===== config.mk =====
export PLATFORM = asap7
export DESIGN_NAME = heading_rotator
export DESIGN_NICKNAME = d
export VERILOG_FILES = /design/src/rtl/heading_pkg.sv /design/src/rtl/heading_vector_lut.sv /design/src/rtl/heading_rotator.sv
export SDC_FILE = /design/constraint.sdc
export NUM_CORES = 1
export LEC_CHECK = 0
export BUFFER_PORTS_ARGS = -buffer_cell BUFx2_ASAP7_75t_R
export CORE_MARGIN = 1.5
export CORE_UTILIZATION = 58
export CORNER = TC
export DETAILED_ROUTE_END_ITERATION = 10
export PLACE_DENSITY = 0.82
export SLEW_MARGIN = 40
export SYNTH_ARGS = -nofsm -noshare
export SYNTH_HDL_FRONTEND = slang
export SYNTH_SLANG_ARGS = --single-unit

===== constraint.sdc =====
# times in ps, capacitances in fF
create_clock -name moveClock -period 390 [get_ports moveClock]
set_input_delay 0 -clock moveClock [delete_from_list [all_inputs] [get_ports moveClock]]
set_output_delay 0 -clock moveClock [all_outputs]
set_load 1 [all_outputs]

===== src/rtl/heading_pkg.sv =====
// Shared types and the quarter-wave sine table for the ship-heading controller.
// The vector helper turns a heading index into the signed (dx, dy) unit-vector components.
package heading_pkg;

  localparam int DIR_BITS_MIN = 2;
  localparam int DIR_BITS_MAX = 6;
  localparam int MAG_BITS_MIN = 1;
  localparam int MAG_BITS_MAX = 8;
  localparam int SINE_ENTRIES = 17;

  typedef enum logic [1:0] {
    ST_IDLE   = 2'd0,
    ST_HOLD   = 2'd1,
    ST_REPEAT = 2'd2
  } heading_state_e;

  // round(255 * sin(k * 90deg / 16)) for k = 0..16
  function automatic int quarter_sine(input int k);
    case (k)
      0:       return 0;
      1:       return 25;
      2:       return 50;
      3:       return 74;
      4:       return 98;
      5:       return 120;
      6:       return 142;
      7:       return 162;
      8:       return 180;
      9:       return 197;
      10:      return 212;
      11:      return 225;
      12:      return 236;
      13:      return 244;
      14:      return 250;
      15:      return 254;
      default: return 255;
    endcase
  endfunction

  // Screen coordinates: x grows right, y grows down, heading 0 points up.
  function automatic int vec_component(input int h, input int dir_bits,
                                       input int mag_bits, input bit want_y);
    int quarter;
    int idx;
    int quad;
    int s_mag;
    int c_mag;
    int x;
    int y;
    quarter = (1 << dir_bits) / 4;
    idx     = (h % quarter) * (16 / quarter);
    quad    = (h / quarter) % 4;
    s_mag   = quarter_sine(idx) >> (8 - mag_bits);
    c_mag   = quarter_sine(16 - idx) >> (8 - mag_bits);
    case (quad)
      0:       begin x =  s_mag; y = -c_mag; end
      1:       begin x =  c_mag; y =  s_mag; end
      2:       begin x = -s_mag; y =  c_mag; end
      default: begin x = -c_mag; y = -s_mag; end
    endcase
    return want_y ? y : x;
  endfunction

endpackage


===== src/rtl/heading_vector_lut.sv =====
// Registered heading -> (dx, dy) lookup; outputs trail the heading index by one cycle.
// Reset loads the vector of the reset heading so outputs are consistent straight out of reset.
module heading_vector_lut
  import heading_pkg::*;
#(
  parameter int DIR_BITS      = 5,
  parameter int MAG_BITS      = 7,
  parameter int RESET_HEADING = 0
) (
  input  logic                       clk_i,
  input  logic                       rst_ni,
  input  logic [DIR_BITS-1:0]        heading_i,
  output logic signed [MAG_BITS:0]   dx_o,
  output logic signed [MAG_BITS:0]   dy_o
);

  localparam int VW = MAG_BITS + 1;
  localparam logic signed [MAG_BITS:0] RST_DX =
    VW'(vec_component(RESET_HEADING, DIR_BITS, MAG_BITS, 1'b0));
  localparam logic signed [MAG_BITS:0] RST_DY =
    VW'(vec_component(RESET_HEADING, DIR_BITS, MAG_BITS, 1'b1));

  logic signed [MAG_BITS:0] dx_d;
  logic signed [MAG_BITS:0] dy_d;
  logic signed [MAG_BITS:0] dx_q;
  logic signed [MAG_BITS:0] dy_q;

  always_comb begin
    dx_d = VW'(vec_component(int'(heading_i), DIR_BITS, MAG_BITS, 1'b0));
    dy_d = VW'(vec_component(int'(heading_i), DIR_BITS, MAG_BITS, 1'b1));
  end

  always_ff @(posedge clk_i or negedge rst_ni) begin
    if (!rst_ni) begin
      dx_q <= RST_DX;
      dy_q <= RST_DY;
    end else begin
      dx_q <= dx_d;
      dy_q <= dy_d;
    end
  end

  assign dx_o = dx_q;
  assign dy_o = dy_q;

endmodule


===== src/rtl/heading_rotator.sv =====
// Ship-heading controller: tick-gated left/right stepping with hold-to-repeat, direct load,
// and a registered unit vector for the position integrator.
module heading_rotator
  import heading_pkg::*;
#(
  parameter int DIR_BITS      = 5,
  parameter int MAG_BITS      = 7,
  parameter int REPEAT_DELAY  = 8,
  parameter int REPEAT_RATE   = 2,
  parameter int RESET_HEADING = 0
) (
  input  logic                      moveClock,
  input  logic                      resetn,
  input  logic                      tick,
  input  logic                      left,
  input  logic                      right,
  input  logic                      load,
  input  logic [DIR_BITS-1:0]       loadHeading,
  output logic [DIR_BITS-1:0]       heading,
  output logic signed [MAG_BITS:0]  dx,
  output logic signed [MAG_BITS:0]  dy,
  output logic                      turned,
  output heading_state_e            dbg_state
);

  localparam int CNT_MAX = (REPEAT_DELAY > REPEAT_RATE) ? REPEAT_DELAY : REPEAT_RATE;
  localparam int CNT_W   = $clog2(CNT_MAX + 1);
  localparam logic [CNT_W-1:0]    CNT_DELAY = CNT_W'(REPEAT_DELAY);
  localparam logic [CNT_W-1:0]    CNT_RATE  = CNT_W'(REPEAT_RATE);
  localparam logic [CNT_W-1:0]    CNT_ONE   = CNT_W'(1);
  localparam logic [DIR_BITS-1:0] HEAD_RST  = DIR_BITS'(RESET_HEADING);

  heading_state_e      state_q;
  heading_state_e      state_d;
  logic [CNT_W-1:0]    cnt_q;
  logic [CNT_W-1:0]    cnt_d;
  logic [DIR_BITS-1:0] heading_q;
  logic [DIR_BITS-1:0] heading_d;
  logic                last_right_q;
  logic                last_right_d;
  logic                turned_q;
  logic                turned_d;
  logic                one_btn;
  logic                step;

  assign one_btn = left ^ right;

  always_comb begin
    state_d      = state_q;
    cnt_d        = cnt_q;
    last_right_d = last_right_q;
    step         = 1'b0;
    if (load) begin
      state_d = ST_IDLE;
      cnt_d   = '0;
    end else if (tick) begin
      if (!one_btn) begin
        state_d = ST_IDLE;
        cnt_d   = '0;
      end else begin
        case (state_q)
          ST_IDLE: begin
            step    = 1'b1;
            state_d = ST_HOLD;
            cnt_d   = CNT_DELAY;
          end
          // A direction reversal restarts the hold delay with an immediate step.
          ST_HOLD, ST_REPEAT: begin
            if (right != last_right_q) begin
              step    = 1'b1;
              state_d = ST_HOLD;
              cnt_d   = CNT_DELAY;
            end else if (cnt_q == CNT_ONE) begin
              step    = 1'b1;
              state_d = ST_REPEAT;
              cnt_d   = CNT_RATE;
            end else begin
              cnt_d = cnt_q - CNT_ONE;
            end
          end
          default: begin
            state_d = ST_IDLE;
            cnt_d   = '0;
          end
        endcase
      end
    end

    turned_d = step;
    if (step) begin
      last_right_d = right;
    end

    if (load) begin
      heading_d = loadHeading;
    end else if (step) begin
      heading_d = right ? (heading_q + DIR_BITS'(1)) : (heading_q - DIR_BITS'(1));
    end else begin
      heading_d = heading_q;
    end
  end

  always_ff @(posedge moveClock or negedge resetn) begin
    if (!resetn) begin
      state_q      <= ST_IDLE;
      cnt_q        <= '0;
      heading_q    <= HEAD_RST;
      last_right_q <= 1'b0;
      turned_q     <= 1'b0;
    end else begin
      state_q      <= state_d;
      cnt_q        <= cnt_d;
      heading_q    <= heading_d;
      last_right_q <= last_right_d;
      turned_q     <= turned_d;
    end
  end

  heading_vector_lut #(
    .DIR_BITS      (DIR_BITS),
    .MAG_BITS      (MAG_BITS),
    .RESET_HEADING (RESET_HEADING)
  ) u_vec (
    .clk_i     (moveClock),
    .rst_ni    (resetn),
    .heading_i (heading_q),
    .dx_o      (dx),
    .dy_o      (dy)
  );

  assign heading   = heading_q;
  assign turned    = turned_q;
  assign dbg_state = state_q;

endmodule

==> results of run 1 <==
==> kinds of logic (layout without fill, tap and decap cells) <==
family	Yosys count	in the layout	synth area share, %
AOI/OAI and AO/OA	86	86	30.7
and+or+nand+nor	63	63	18.3
buffers and inverters	53	103	9.78
DFF	29	29	35.3
xor gates and xnor gates	9	9	4.72
adders and majority gates	2	2	1.08
other	1	29	0.140
==> critical path: stages, from the launching register on <==
cell         delay (ps)
DFFASRHQNx1         103
INVx1                63
OR3x1                42
AO21x1               21
AO21x1               21
OA211x2              34
==> state kept, by name, summed over array words and instances, names as in the netlist <==
name          count
heading           5
u_vec.dx_o        8
u_vec.dy_o        8
dbg_state         2
last_right_q      1
cnt_q             4
turned            1
==> worst max-delay path by stage <==
stage	from	end	cells after the start
global route	heading[4]	u_vec.dy_o[1]	5
detailed placement	heading[4]	u_vec.dy_o[1]	5
global placement	heading[4]	u_vec.dy_o[1]	5
floorplan	heading[1]	heading[4]	8
finish	heading[4]	u_vec.dy_o[1]	5
CTS	heading[4]	u_vec.dy_o[1]	5
==> per-stage QoR <==
stage,total power [uW],utilization [%],instances
after detailed placement,251,69.3,344
final,324,74.0,373
after global placement,250,69.3,344
after CTS,325,74.0,373
after global routing,336,74.0,373
after floorplan,222,-,271
==> power by group through the flow <==
stage | clock, uW | combinational [uW] | sequential, uW
global route | 74.2 | 158 | 104
finish | 71.3 | 150 | 103
global placement | 0 | 145 | 105
detailed placement | 0 | 146 | 105
floorplan | 0 | 117 | 104
CTS | 71.7 | 150 | 103
==> timing repair <==
action                    4_1_cts  5_1_grt
hold endpoints to repair       41        0
resized for setup               0        0
hold buffers                   21        0
setup buffers                   0        0
==> cell type report <==
class	count	area [um^2]	share of cell area [%]
Inverter	34	1.57	4.16
Timing Repair Buffer	61	4.53	12.0
Multi-Input combinational cell	160	17.1	45.1
Clock buffer	8	0.919	2.42
Sequential cell	29	11.0	29.0
Tap cell	52	1.52	4.00
Tie cell	29	1.27	3.35
==> metal layers <==
layer | up-vias | part of all wire, % | track usage (%)
M1 | 950 | - | -
M2 | 1325 | 37 | 17.1
M3 | 192 | 50 | 13.6
M4 | 26 | 11 | 2.16
M5 | 0 | 1.6 | 1.58
M6 | 0 | 0 | 0
M7 | - | 0 | 0
==> cell usage after synthesis (all sizes together), types with 3 or more instances <==
library cell / instances / area, um^2
AND2: 7 / 0.612
AND3: 3 / 0.262
AO21: 31 / 2.73
AO22: 7 / 0.919
AO221: 3 / 0.437
AO32: 4 / 0.467
AOI21: 4 / 0.467
AOI22: 3 / 0.437
BUF: 19 / 1.47
DFFASRHQN: 29 / 11.0
INV: 34 / 1.57
NAND2: 20 / 1.75
NOR2: 10 / 0.875
OA21: 11 / 1.12
OA211: 8 / 0.933
OAI21: 8 / 0.933
OR2: 6 / 0.554
OR3: 12 / 1.05
XNOR2: 5 / 0.816
XOR2: 4 / 0.656
==> metrics, run 1 <==
status=complete, no violations; switching share of power=35.3%; P_leak=0.0252 uW; FP Rows=26; Starting Density=60.9%; Max clock buf depth=2; Area Growth Syn to Fin=21.6%; hold worst-path end=heading[1]; Post-synth top flop=DFFASRHQNx1; Antenna Violating Nets Remaining=0; global-route wire length before repair=1010 um; Clock power frac=22.0%; clk root buf=BUFx2; syn_area_per_cell=0.128 um^2; Netlist cell types=39; worst r2r src=heading[4]; ant diodes=0; total core area=51.2 um^2; PwrDens=8560 nW/um^2; Die Area=107 um^2; CP endpoint kind=flip-flop; Tmin final=292 ps; Synth async-reset ratio=100%; # clock sinks=29; commonest cells after routing, fill and taps aside=60 x BUFx2, 30 x INVx1, 30 x AO21x1; max-cap viol count=0; Post-Syn Area=31.2 um^2; clk slew on worst S/H paths=30 ps; Internal Power=210 uW; WHS=2.96 ps; hold_sp=load; number of global-route vias before repair=2,150; worst hold path class=in2reg; reg2reg setup slack=98 ps; synth warn=1; Sequential Power Share=31.7%; Via Count=2,493; Clock Latency Late Sink=50 ps; CTS tree=built; mean number of vias per cell=6.68; M4 routed WL=70 um; I/O pin count=35; Post-DP Area=35.4 um^2; RSZ-0062 raised after global routing=false; P_sw=114 uW; DR WL/cell=1.65 um; Least-Margin Pin Slew=125 ps; VDD IR-drop max=2240 uV; endpoints failing hold=0; die width=10.3 um; I/O Buffers=34; max-slew violation count=0; Placer Congestion=0.536; setup tns final=0 ps; Num CTS Buffers=5; H-tree depth=2; HPWL after DPL=423 um; routed length on M3=305 um; wire length on M2=229 um; dpl ws=109 ps; Synth Register Bits=29; DR pass1 iterations=3; Critical Path RT=436 ps; crit path launch type=flip-flop; r2r worst-path depth=5; worst rel slew slack=60.9%; Routed WL=616 um; Layout Cell Area excl Fill=37.9 um^2; hold depth=4; setup ws final=98.3 ps; Final period util=74.8%; fmax=3430 MHz; sequential share of the synthesized area=35.3%; skew final=4.44 ps; critical path class=reg2reg; r2r endpoint=u_vec.dy_o[1]; # fillers=283; global route overflow=0; logic gate share of total power=46.3%; layout cell share with drive strength beyond 1=37.7%; pin count of the biggest net entering global routing=40; Iter 0 DRT Violations=103; Crit path arrival time=337 ps; DRC viols=0; Total GRT Usage=7.10%; final number of setup-violating endpoints=0; Final #Nets=332; die height=10.3 um; Syn Inst Count=243; crit-path max FO=13; most common cell after layout, fill and taps aside=BUFx2
No activity file was read; power rests on OpenSTA's default activity.
==> run 2: changes to the inputs <==
- CORE_UTILIZATION: 58 -> 52
- PLACE_DENSITY: 0.82 -> 0.78
- clock period: 390 -> 250 ps (I/O delays scaled with it)
==> run 2 against run 1 <==
  * The run now ends with negative setup slack unresolved
  * Via count grew 2.0%
  * Sequential power grew 54%
  * Critical path depth rose by 2
==> metrics, run 2 (synthesis results as in run 1) <==
status=finished, violations left; failing checks=negative setup slack; commonest cells after routing, fill and taps aside=59 x BUFx2, 30 x AO21x1, 29 x INVx1, 29 x DFFASRHQNx1, 29 x TIEHIx1; Sequential Power Share=30.1% (-1.6 points); Clock Latency Late Sink=50 ps (about the same); RSZ-0062 raised after global routing=true; Final #Nets=354 (+6.6%); reg2reg setup slack=-4 ps (-102 ps); max-cap viol count=0 (unchanged); Num CTS Buffers=5 (unchanged); GR Layer Usage M4=2.75% (+0.59 points); clk slew on worst S/H paths=29 ps (about the same); pin count of the biggest net entering global routing=30 (-25%); CTS tree=built; mean number of vias per cell=6.38 (-4.6%); switching share of power=35.1% (-0.20 points); Final period util=101% (+27 points); global route overflow=0 (unchanged); r2r worst-path depth=7 (+2); worst r2r src=heading[1]; number of global-route vias before repair=2,248 (+4.6%); DR pass1 iterations=4 (+1); setup tns final=-8.35 ps (-8.35 ps); Clock power frac=21.1% (-0.9 points); WHS=3.04 ps (+0.0818 ps); HPWL after DPL=473 um (+12%); endpoints failing hold=0 (unchanged); max-slew violation count=0 (unchanged); CP endpoint kind=flip-flop; VDD IR-drop max=3240 uV (+44%); logic gate share of total power=48.8% (+2.5 points); worst setup path endpoint=heading[4]; H-tree depth=2 (unchanged); Starting Density=53.4% (-7.5 points); Iter 0 DRT Violations=85 (-17%); critical path class=reg2reg; die height=10.7 um (+4.0%); Critical Path Start=heading[1]; Crit path arrival time=302 ps (-35 ps); ant diodes=0 (unchanged); Post-DP Area=37.8 um^2 (+6.8%); total core area=58.4 um^2 (+14%); Internal Power=344 uW (+64%); Antenna Violating Nets Remaining=0 (unchanged); setup ws final=-3.65 ps (-102 ps); Total GRT Usage=7.25% (+0.15 points); worst rel slew slack=62.0% (+1.1 points); clk root buf=BUFx2; I/O pin count=35 (unchanged); DR WL/cell=1.68 um (+1.7%); I/O Buffers=34 (unchanged); Via Count=2,544 (+2.0%); FP Rows=28 (+7.7%); Die Area=115 um^2 (+8.1%); Max clock buf depth=2 (unchanged); Placer Congestion=0.540 (+0.63%); # clock sinks=29 (unchanged); busiest grt layer=M2; Area Growth Syn to Fin=29.8%; skew final=4.24 ps (-0.200 ps); Least-Margin Pin Slew=122 ps (-3.36 ps); r2r endpoint=heading[4]; final number of setup-violating endpoints=3 (+3); Tmin final=254 ps (-38.1 ps); worst hold path class=in2reg; GRT M3 Usage=15.4% (+1.9 points); P_sw=186 uW (+62%); Layout Cell Area excl Fill=40.5 um^2 (+6.8%); P_leak=0.0291 uW (+15%); PwrDens=13,100 nW/um^2 (+53%); crit-path max FO=3 (-10); M2 GRT Util=15.7% (-1.5 points); most common cell after layout, fill and taps aside=BUFx2; die width=10.7 um (+4.0%); fmax=3940 MHz (+15%); Critical Path RT=299 ps (-137 ps); global-route wire length before repair=1080 um (+6.6%); Routed WL=670 um (+8.8%); crit path launch type=flip-flop; DRC viols=0 (unchanged); layout cell share with drive strength beyond 1=42.3% (+4.6 points); Layout Utilization=69.3% (-4.7 points)
run 2: cell count changes in the layout (fill, tap and decap cells not counted), sizes merged:
cell  before  now
BUF       69   91
run 2: what timing repair did:
item | in CTS | in global routing
hold buffers | 19 | 1
endpoints found under the setup margin | 5 | 9
gates resized for setup | 3 | 3
hold endpoints to repair | 41 | 1
pin swaps | 4 | 1
setup buffers | 0 | 1
run 2: worst min path at each step:
stage                               from             to  slack (ps)  cells past startpoint
after floorplan                   resetn  u_vec.dy_o[0]         -27                      0
after global placement            resetn       cnt_q[1]          27                      1
after detailed placement          resetn       cnt_q[2]          29                      1
after CTS                          right   last_right_q         0.2                      3
after global routing      loadHeading[0]     heading[0]         0.8                      4
final                     loadHeading[0]     heading[0]           3                      4
run 2: power by group through the flow:
stage	registers (uW)	logic [uW]	clock network, uW
5_1_grt	160	271	118
6_report	159	259	112
3_3_place_gp	162	249	0
3_5_place_dp	163	251	0
2_1_floorplan	163	188	0
4_1_cts	160	257	113
run 2: layer usage:
layer / wire (um) / vias up
M7: 0 / -
M6: 0 / 0
M5: 12 / 0
M4: 77 / 19
M3: 349 / 177
M2: 232 / 1351
M1: - / 997
run 2: stage by stage:
| step | setup WS, ps | cells | total power [uW] |
|---|---|---|---|
| after CTS | -2.73 | 397 | 529 |
| after global routing | -10.4 | 399 | 549 |
| after floorplan | -27.1 | 271 | 352 |
| final | -3.65 | 399 | 530 |
| after global placement | 0.588 | 370 | 411 |
| after detailed placement | -1.69 | 370 | 414 |
run 2: layout make-up:
| type | instances | area [um^2] |
|---|---|---|
| Fill cell | 315 | 17.9 |
| Multi-Input combinational cell | 160 | 17.2 |
| Timing Repair Buffer | 83 | 6.79 |
| Clock buffer | 8 | 0.919 |
| Tie cell | 29 | 1.27 |
| Inverter | 34 | 1.65 |
| Tap cell | 56 | 1.63 |
| Sequential cell | 29 | 11.0 |
run 2: critical path, stage by stage, from the launching register on:
cell and delay (ps):
DFFASRHQNx1 77, INVx5 12, FAx1 36, BUFx3 29
NAND2x1 8, OA21x2 26, OR3x1 26, OA211x2 37
==> run 3: changes to the inputs <==
- PLACE_DENSITY: 0.78 -> 0.85
==> run 3 against run 2 <==
  * Die area did not move
  * Critical endpoint is now heading[2]
  * Global-route usage barely moved
  * Non-clock buffer count is 2 lower
  * The flow still finishes with violations (negative setup slack)
  * Worst setup slack worse by 2.5 ps
  * Clock skew down 0.54 ps
  * Count of clock-buffer cells in the layout unchanged
  * Core utilization fell by 0.25 points
  * Critical path depth fell by 1
  * Cell count decreased by 0.50%
==> metrics, run 3 (synthesis results as in run 1) <==
status=finished, violations left; failing checks=negative setup slack; layout cell share with drive strength beyond 1=41.9% (-0.34 points); I/O pin count=35 (unchanged); Num CTS Buffers=5 (unchanged); Clock Latency Late Sink=50 ps (about the same); commonest cells after routing, fill and taps aside=57 x BUFx2, 30 x AO21x1, 29 x DFFASRHQNx1, 29 x TIEHIx1, 28 x INVx1; overall power=530 uW (about the same); Post-DP Area=37.5 um^2 (-1.0%); DRC viols=0 (unchanged); Antenna Violating Nets Remaining=0 (unchanged); Routed WL=677 um (+1.0%); I/O Buffers=34 (unchanged); hold_sp=loadHeading[1]; r2r endpoint=heading[2]; pin count of the biggest net entering global routing=30 (unchanged); Iter 0 DRT Violations=63 (-26%); Placer Congestion=0.543 (+0.61%); Total GRT Usage=7.29% (+0.043 points); reg2reg setup slack=-6 ps (-3 ps); clk root buf=BUFx2; Slowest cell on crit path=DFFASRHQNx1; global route overflow=0 (unchanged); GRT M3 Usage=15.4% (-0.027 points); PwrDens=13,100 nW/um^2 (+0.28%); CP endpoint kind=flip-flop; GR Layer Usage M4=2.35% (-0.39 points); P_leak=0.0290 uW (-0.30%); Layout Cell Area excl Fill=40.3 um^2 (-0.36%); die height=10.7 um (unchanged); busiest grt layer=M2; Max clock buf depth=2 (unchanged); r2r worst-path depth=6 (-1); # clock sinks=29 (unchanged); number of global-route vias before repair=2,360 (+5.0%); Least-Margin Pin Slew=117 ps (-4.23 ps); CTS tree=built; DR WL/cell=1.71 um (+1.6%); CP max stage delay=80 ps (+2 ps); DR pass1 iterations=4 (unchanged); dpl ws=-4.44 ps (-2.75 ps); worst hold path class=in2reg; global-route wire length before repair=1080 um (+0.28%); Die Area=115 um^2 (unchanged); H-tree depth=2 (unchanged); FP Rows=28 (unchanged); worst rel slew slack=63.3% (+1.3 points); ant diodes=0 (unchanged); critical path class=reg2reg; Area Growth Syn to Fin=29.4%; fmax=3900 MHz (-0.99%); WP buf/inv=1 (-1); hold depth=5 (+1); critical-path cell list=INVx5, FAx1, XNOR2x2, OR2x2, AO21x1, OA211x2; Critical Path RT=295 ps (-4 ps); Via Count=2,636 (+3.6%); max-cap viol count=0 (unchanged); die width=10.7 um (unchanged); worst r2r src=heading[1]; total core area=58.4 um^2 (unchanged); setup tns final=-13.7 ps (-5.39 ps); Final #Nets=352 (-0.56%); HPWL after DPL=482 um (+1.9%); setup ws final=-6.20 ps (-2.54 ps); max-slew violation count=0 (unchanged); Tmin final=256 ps (+2.54 ps); Crit path arrival time=301 ps (about the same); WHS=4.16 ps (+1.12 ps); hold worst-path end=heading[1]; final number of setup-violating endpoints=3 (unchanged); endpoints failing hold=0 (unchanged); M2 GRT Util=15.9% (+0.22 points); mean number of vias per cell=6.64 (+4.1%); crit path launch type=flip-flop; clk slew on worst S/H paths=28 ps (about the same); RSZ-0062 raised after global routing=true; most common cell after layout, fill and taps aside=BUFx2; crit-path max FO=3 (unchanged); Top delay family on crit path=flip-flops; Starting Density=53.4% (unchanged); skew final=3.69 ps (-0.542 ps); Final period util=102% (+1.0 points); VDD IR-drop max=3570 uV (+10%)
-- run 3: through the flow --
| stage | util [%] | cells |
|---|---|---|
| floorplan | - | 271 |
| global placement | 64.2 | 365 |
| detailed placement | 64.2 | 365 |
| CTS | 68.3 | 392 |
| global route | 69.1 | 397 |
| finish | 69.1 | 397 |
-- run 3: worst max path at each step --
| stage | startpoint | endpoint | slack, ps | cells past startpoint |
|---|---|---|---|---|
| finish | heading[1] | heading[2] | -6 | 6 |
| floorplan | heading[0] | heading[4] | -27 | 6 |
| detailed placement | heading[1] | heading[3] | -4 | 6 |
| global route | heading[1] | heading[4] | -8 | 7 |
| CTS | heading[1] | heading[3] | -3 | 6 |
| global placement | heading[1] | heading[2] | 0.2 | 6 |
-- run 3: cell type report --
cell class / count / area (um^2)
inverters: 34 / 1.66
tie cells: 29 / 1.27
fillers: 291 / 18.1
clock buffers: 8 / 0.919
well taps: 56 / 1.63
flip-flops and latches: 29 / 11.0
multi-input cells: 160 / 17.1
repair buffers: 81 / 6.71
-- run 3: layer usage --
layer  up-vias  wire length [um]  part of all wire (%)
M1         991                 -                     -
M2        1405               226                    33
M3         222               345                    51
M4          18                90                    13
M5           0                14                   2.1
M6           0                 0                     0
M7           -                 0                     0
-- run 3: what timing repair did --
action / 4_1_cts / 5_1_grt
setup endpoints to repair: 5 / 8
endpoints found under the hold margin: 41 / 0
pin swaps: 4 / 4
resized for setup: 3 / 3
hold buffers: 18 / 0
setup buffers: 1 / 5
-- run 3: worst min-delay path, cell delays in order --
cell and delay, ps:
BUFx2 15, BUFx2 18, INVx1 8, AO22x1 23, AOI21x1 9
-- run 3: where the power goes --
part / internal (uW) / switching (uW)
clock: 63.6 / 48.8
sequential: 148 / 11.5
combinational: 133 / 125
